File: config.mk
export PLATFORM = asap7
export DESIGN_NAME = instr_fetch_unit
export DESIGN_NICKNAME = d
export VERILOG_FILES = /design/src/rtl/instr_fetch_unit.sv
export SDC_FILE = /design/constraint.sdc
export NUM_CORES = 1
export LEC_CHECK = 0
export ABC_AREA = 1
export BUFFER_PORTS_ARGS = -buffer_cell BUFx3_ASAP7_75t_R
export CAP_MARGIN = 20
export CORE_ASPECT_RATIO = 0.9
export CORE_UTILIZATION = 40
export CORNER = BC
export CTS_CLUSTER_DIAMETER = 40
export CTS_CLUSTER_SIZE = 14
export DETAILED_ROUTE_END_ITERATION = 10
export SETUP_SLACK_MARGIN = 30.0
export SLEW_MARGIN = 0
export SYNTH_ARGS = -nofsm -noshare
export SYNTH_HDL_FRONTEND = slang
export SYNTH_SLANG_ARGS = --single-unit
File: constraint.sdc
# times in ps, capacitances in fF
create_clock -name clock -period 230 [get_ports clock]
set_clock_uncertainty 15 [all_clocks]
set_input_delay 23 -clock clock [delete_from_list [all_inputs] [get_ports clock]]
set_output_delay 23 -clock clock [all_outputs]
set_load 2 [all_outputs]
File: src/rtl/instr_fetch_unit.sv
// Byte-serial instruction fetch: reads 1- or 2-byte instructions from a 1-cycle byte memory
// and presents them on a valid/ready port. Optional halt detection under IFU_HALT_DETECT_EN.
`timescale 1ns/1ps
module instr_fetch_unit #(
    parameter int                ADDR_W   = 13,
    parameter int                DATA_W   = 8,
    parameter logic [ADDR_W-1:0] RESET_PC = '0
) (
    input  logic                  clock,
    input  logic                  resetN,
    output logic                  memRead,
    output logic [ADDR_W-1:0]     addressMem,
    input  logic [DATA_W-1:0]     memOut,
    input  logic                  jump,
    input  logic [ADDR_W-1:0]     jumpAddr,
    output logic                  instrValid,
    input  logic                  instrReady,
    output logic [2*DATA_W-1:0]   instr,
    output logic                  instrLen,
    output logic [ADDR_W-1:0]     instrPc,
    output logic                  halted,
    output logic [2:0]            fetchState
);

    typedef enum logic [2:0] {
        S_F0   = 3'd0,
        S_L0   = 3'd1,
        S_F1   = 3'd2,
        S_L1   = 3'd3,
        S_HOLD = 3'd4,
        S_PARK = 3'd5
    } state_t;

    state_t              state_q, state_d;
    logic [ADDR_W-1:0]   pc_q;
    logic [ADDR_W-1:0]   addr_q;
    logic [ADDR_W-1:0]   pc_plus1;
    logic [ADDR_W-1:0]   pc_seq;
    logic                accept;
    logic                two_byte;

    // Output handshake: instr/instrLen/instrPc are held constant while instrValid is high
    // and are consumed on a cycle where instrValid && instrReady; only jump/reset drop valid.
    assign instrValid = (state_q == S_HOLD);
    assign accept     = instrValid && instrReady;
    assign fetchState = state_q;

    assign pc_plus1 = pc_q + ADDR_W'(1);
    assign pc_seq   = pc_q + ADDR_W'(1) + ADDR_W'(instrLen);

`ifdef IFU_HALT_DETECT_EN
    logic halt_op;
    logic halted_q;

    // A zero opcode byte is a 1-byte halt rather than the 2-byte op it would otherwise be.
    assign two_byte = !memOut[DATA_W-1] && (memOut != '0);
    assign halt_op  = (instr[2*DATA_W-1 -: DATA_W] == '0) && !instrLen;
    assign halted   = halted_q;
`else
    assign two_byte = !memOut[DATA_W-1];
    assign halted   = 1'b0;
`endif

    always_comb begin
        state_d = state_q;
        case (state_q)
            S_F0:   state_d = S_L0;
            S_L0:   state_d = two_byte ? S_F1 : S_HOLD;
            S_F1:   state_d = S_L1;
            S_L1:   state_d = S_HOLD;
            S_HOLD: begin
                if (accept) begin
                    state_d = S_F0;
`ifdef IFU_HALT_DETECT_EN
                    if (halt_op) state_d = S_PARK;
`endif
                end
            end
            S_PARK: state_d = S_PARK;
            default: state_d = S_F0;
        endcase
        if (jump) state_d = S_F0;
    end

    // Read strobe is gated by resetN so memory sees no request while reset is held.
    always_comb begin
        memRead    = 1'b0;
        addressMem = addr_q;
        case (state_q)
            S_F0: begin
                memRead    = resetN;
                addressMem = pc_q;
            end
            S_F1: begin
                memRead    = resetN;
                addressMem = pc_plus1;
            end
            default: ;
        endcase
    end

    always_ff @(posedge clock or negedge resetN) begin
        if (!resetN) begin
            state_q <= S_F0;
            pc_q    <= RESET_PC;
            addr_q  <= RESET_PC;
        end else begin
            state_q <= state_d;
            addr_q  <= addressMem;
            if (jump) begin
                pc_q <= jumpAddr;
            end else if (accept) begin
                pc_q <= pc_seq;
            end
        end
    end

    // Byte capture; a jump discards whatever byte is returning this cycle.
    always_ff @(posedge clock or negedge resetN) begin
        if (!resetN) begin
            instr    <= '0;
            instrLen <= 1'b0;
            instrPc  <= RESET_PC;
        end else if (!jump) begin
            if (state_q == S_L0) begin
                instr    <= {memOut, {DATA_W{1'b0}}};
                instrLen <= two_byte;
                instrPc  <= pc_q;
            end else if (state_q == S_L1) begin
                instr[DATA_W-1:0] <= memOut;
            end
        end
    end

`ifdef IFU_HALT_DETECT_EN
    always_ff @(posedge clock or negedge resetN) begin
        if (!resetN) begin
            halted_q <= 1'b0;
        end else if (jump) begin
            halted_q <= 1'b0;
        end else if (accept && halt_op) begin
            halted_q <= 1'b1;
        end
    end
`endif

endmodule

==> results.md <==
- Yosys warning total: 1
- Largest cells by area after synthesis: DFFASRHQNx1, NOR2x1, INVx1, AO21x1, OAI21x1
- Vias: 4328
- Failing checks: negative setup slack
- Dpl hpwl: 857 um
- Avg WL per Cell: about 1.8 um
- Die Area: ~180 sq um
- Worst Hold Class: in2async
- RSZ-0062 raised after global routing: yes
- Core Rows: 39
- Final WL: between 1 and 1.5 mm
- Overall Global Routing Usage: under 10%
- Clock root buffer: BUFx4
- Largest net degree at the start of global routing: 31
- Grt ovf: 0
- Arrival @ worst endpoint: roughly 240 ps
- Worst flop-to-flop path endpoint: pc_q[11]
- Finish-stage setup viols: 20
- Reg2Reg Setup Slack: -22 ps
- Final nets: about 660
- Initial core utilization: between 40% and 50%
- Clock Tree Buf Depth: 2
- Post-synthesis cell count: 367
- Count of different cell masters after synthesis: 31
- Final min period: 274 ps
- Hold Fails Final Rpt: 0
- Critical Path Start: pc_q[5]
- CP endpoint kind: output port
- Register-to-Register Path Depth: 12
- I/O pin total: 74
- First-pass GRT wire length: around 2 mm
- Placed Cells: about 590
- Final setup TNS: -526 ps
- Later-pin clock latency in the skew report: about 48 ps
- Post-Layout Cell Count: about 720
- Wire length on M4: around 100 um
- Inserted Clock Buffers: 9
- # diodes: 0
- Die W: 13.9 um
- Gpl congestion: between 0.5 and 0.6
- Area growth syn-to-layout: 53.3%
- TritonRoute pass-1 iters: 4
- Die H: roughly 13 um
- Post-route ant nets: 0
- CP Data Required Time: between 150 and 200 ps
- Maximum vdd drop: ~6.7 mV
- Setup ws final: -43.6 ps
- Synthesized area per cell: approximately 0.14 sq um
- Post-synthesis register bit count: 59
- Period Utilization, post-route: 119%
- Worst R2R Start: pc_q[0]
- Max Freq: about 3700 MHz
- Via density: a little over 6
- CP endpoint: addressMem[12]
- Post-Syn Area: 51.0 sq um
- Status: complete, but fails checks
- PortBufs: between 70 and 80
- M3 routed WL: approximately 660 um
- Worst Tran Pin Value: roughly 110 ps
- CTS tree: built
- Max-slew headroom: between 60% and 70%
- # DRC: 0
- Seq/Total Area, Yosys: between 40% and 50%
- Vias in the first global route: 4192
- Final Max Tran Viols: 0
- Power per cell area: between 20000 and 25000 nW/um^2
- Setup CP Type: reg2out
- Synth area leader: DFFASRHQNx1
- Leakage: ~43 nW
- CP startpoint kind: flip-flop
- Core footprint: roughly 120 sq um
- Critical path peak fanout: 2
- M2 Routed Length: about 480 um
- CTS clk-pin slew, worst paths: around 18 ps
- TritonCTS Sinks: 59
- Max_cap viols: 0
- Fin util: 62.8%
- Synth top area share: a little over two fifths
- Design Power: 1.90 mW
- DR iter-0 viols: 45
- Worst slack at placement: -5.35 ps
- Share of cells above drive strength 1: between 40% and 50%
- H-tree levels: 3
-- cells by family (layout without fill, tap and decap cells) --
family	Yosys count	count (layout)	share of synthesized area (%)
xor gates and xnor gates	7	7	2.23
AOI/OAI and AO/OA	96	96	20.9
DFF	59	59	43.9
other	2	60	0.172
and+or+nand+nor	116	116	23.9
buffers and inverters	87	300	8.89
-- power breakdown --
group | switching, mW | internal (mW) | total, mW
logic | 0.460 | 0.513 | 0.973
registers | 0.104 | 0.514 | 0.618
clock network | 0.171 | 0.141 | 0.312
-- routing by layer --
layer,vias up,part of all wire [%],GRT usage (%)
M3,213,51,18.7
M7,-,0,0
M4,60,7.9,2.55
M1,1646,-,-
M6,0,0,0
M2,2409,37,19.9
M5,0,3.9,3.54
-- sequential cells by signal, indices dropped and copies added, names as in the netlist --
signal,flops
addr_q,13
fetchState,3
instr,16
instrLen,1
instrPc,13
pc_q,13
-- worst max-delay path, cell delays in order (launching register included) --
cell and delay, ps:
DFFASRHQNx1 49, NOR2x1 15, NAND2x1 15, INVx2 13, NAND2x2 14, NOR2x2 9
XOR2x2 26, INVx2 6, AO221x1 23, BUFx3 16
-- synthesized netlist by cell type, drive strengths merged --
cell,instances
OAI21,20
INV,69
NOR3,4
NOR2,61
XOR2,6
AO22,8
DFFASRHQN,59
AO221,12
TIEHI,1
AOI21,7
XNOR2,1
AO32,8
AO21,29
OA21,11
NAND2,26
NAND3,9
AND3,9
AND2,6
BUF,18
OR4,1
OA211,1
TIELO,1
-- worst min-delay path by stage --
| stage | start | end | slack [ps] | depth (start not counted) |
|---|---|---|---|---|
| finish | resetN | instrPc[8] | 3 | 4 |
| global route | resetN | instrPc[11] | 3 | 4 |
| CTS | resetN | pc_q[10] | 4 | 4 |
| detailed placement | resetN | instrPc[10] | 16 | 1 |
| global placement | resetN | instrPc[10] | 16 | 1 |
| floorplan | resetN | addr_q[0] | -9 | 0 |
-- cell usage in the layout, fill, tap and decap left out, drive strengths merged, types with 11 or more instances in the layout --
master / synthesis / layout
AO21: 29 / 29
AO221: 12 / 12
BUF: 18 / 225
DFFASRHQN: 59 / 59
INV: 69 / 75
NAND2: 26 / 26
NOR2: 61 / 61
OA21: 11 / 11
OAI21: 20 / 20
TIEHI: 1 / 59
-- per-stage QoR --
step	hold slack [ps]	area [sq um]
floorplan	-8.90	53.7
global placement	15.7	64.0
detailed placement	15.8	64.0
CTS	3.83	75.2
global route	3.34	78.2
finish	3.20	78.2
-- area by class of cell --
class,instances,area (sq um)
fill,681,46.4
tie,60,2.62
clock inverter,6,0.569
multi-input combinational,219,26.3
timing repair buffer,215,19.5
sequential,59,22.4
inverter,69,3.40
clock buffer,10,1.15
tap,78,2.27
-- what timing repair did --
action | CTS | global route
endpoints found under the hold margin | 62 | 0
pin swaps | 28 | 20
gates resized for setup | 48 | 39
hold buffers | 59 | 0
endpoints found under the setup margin | 32 | 47
setup buffers | 34 | 11
cloned | 1 | 2
Power figures use the tool's default switching activity.
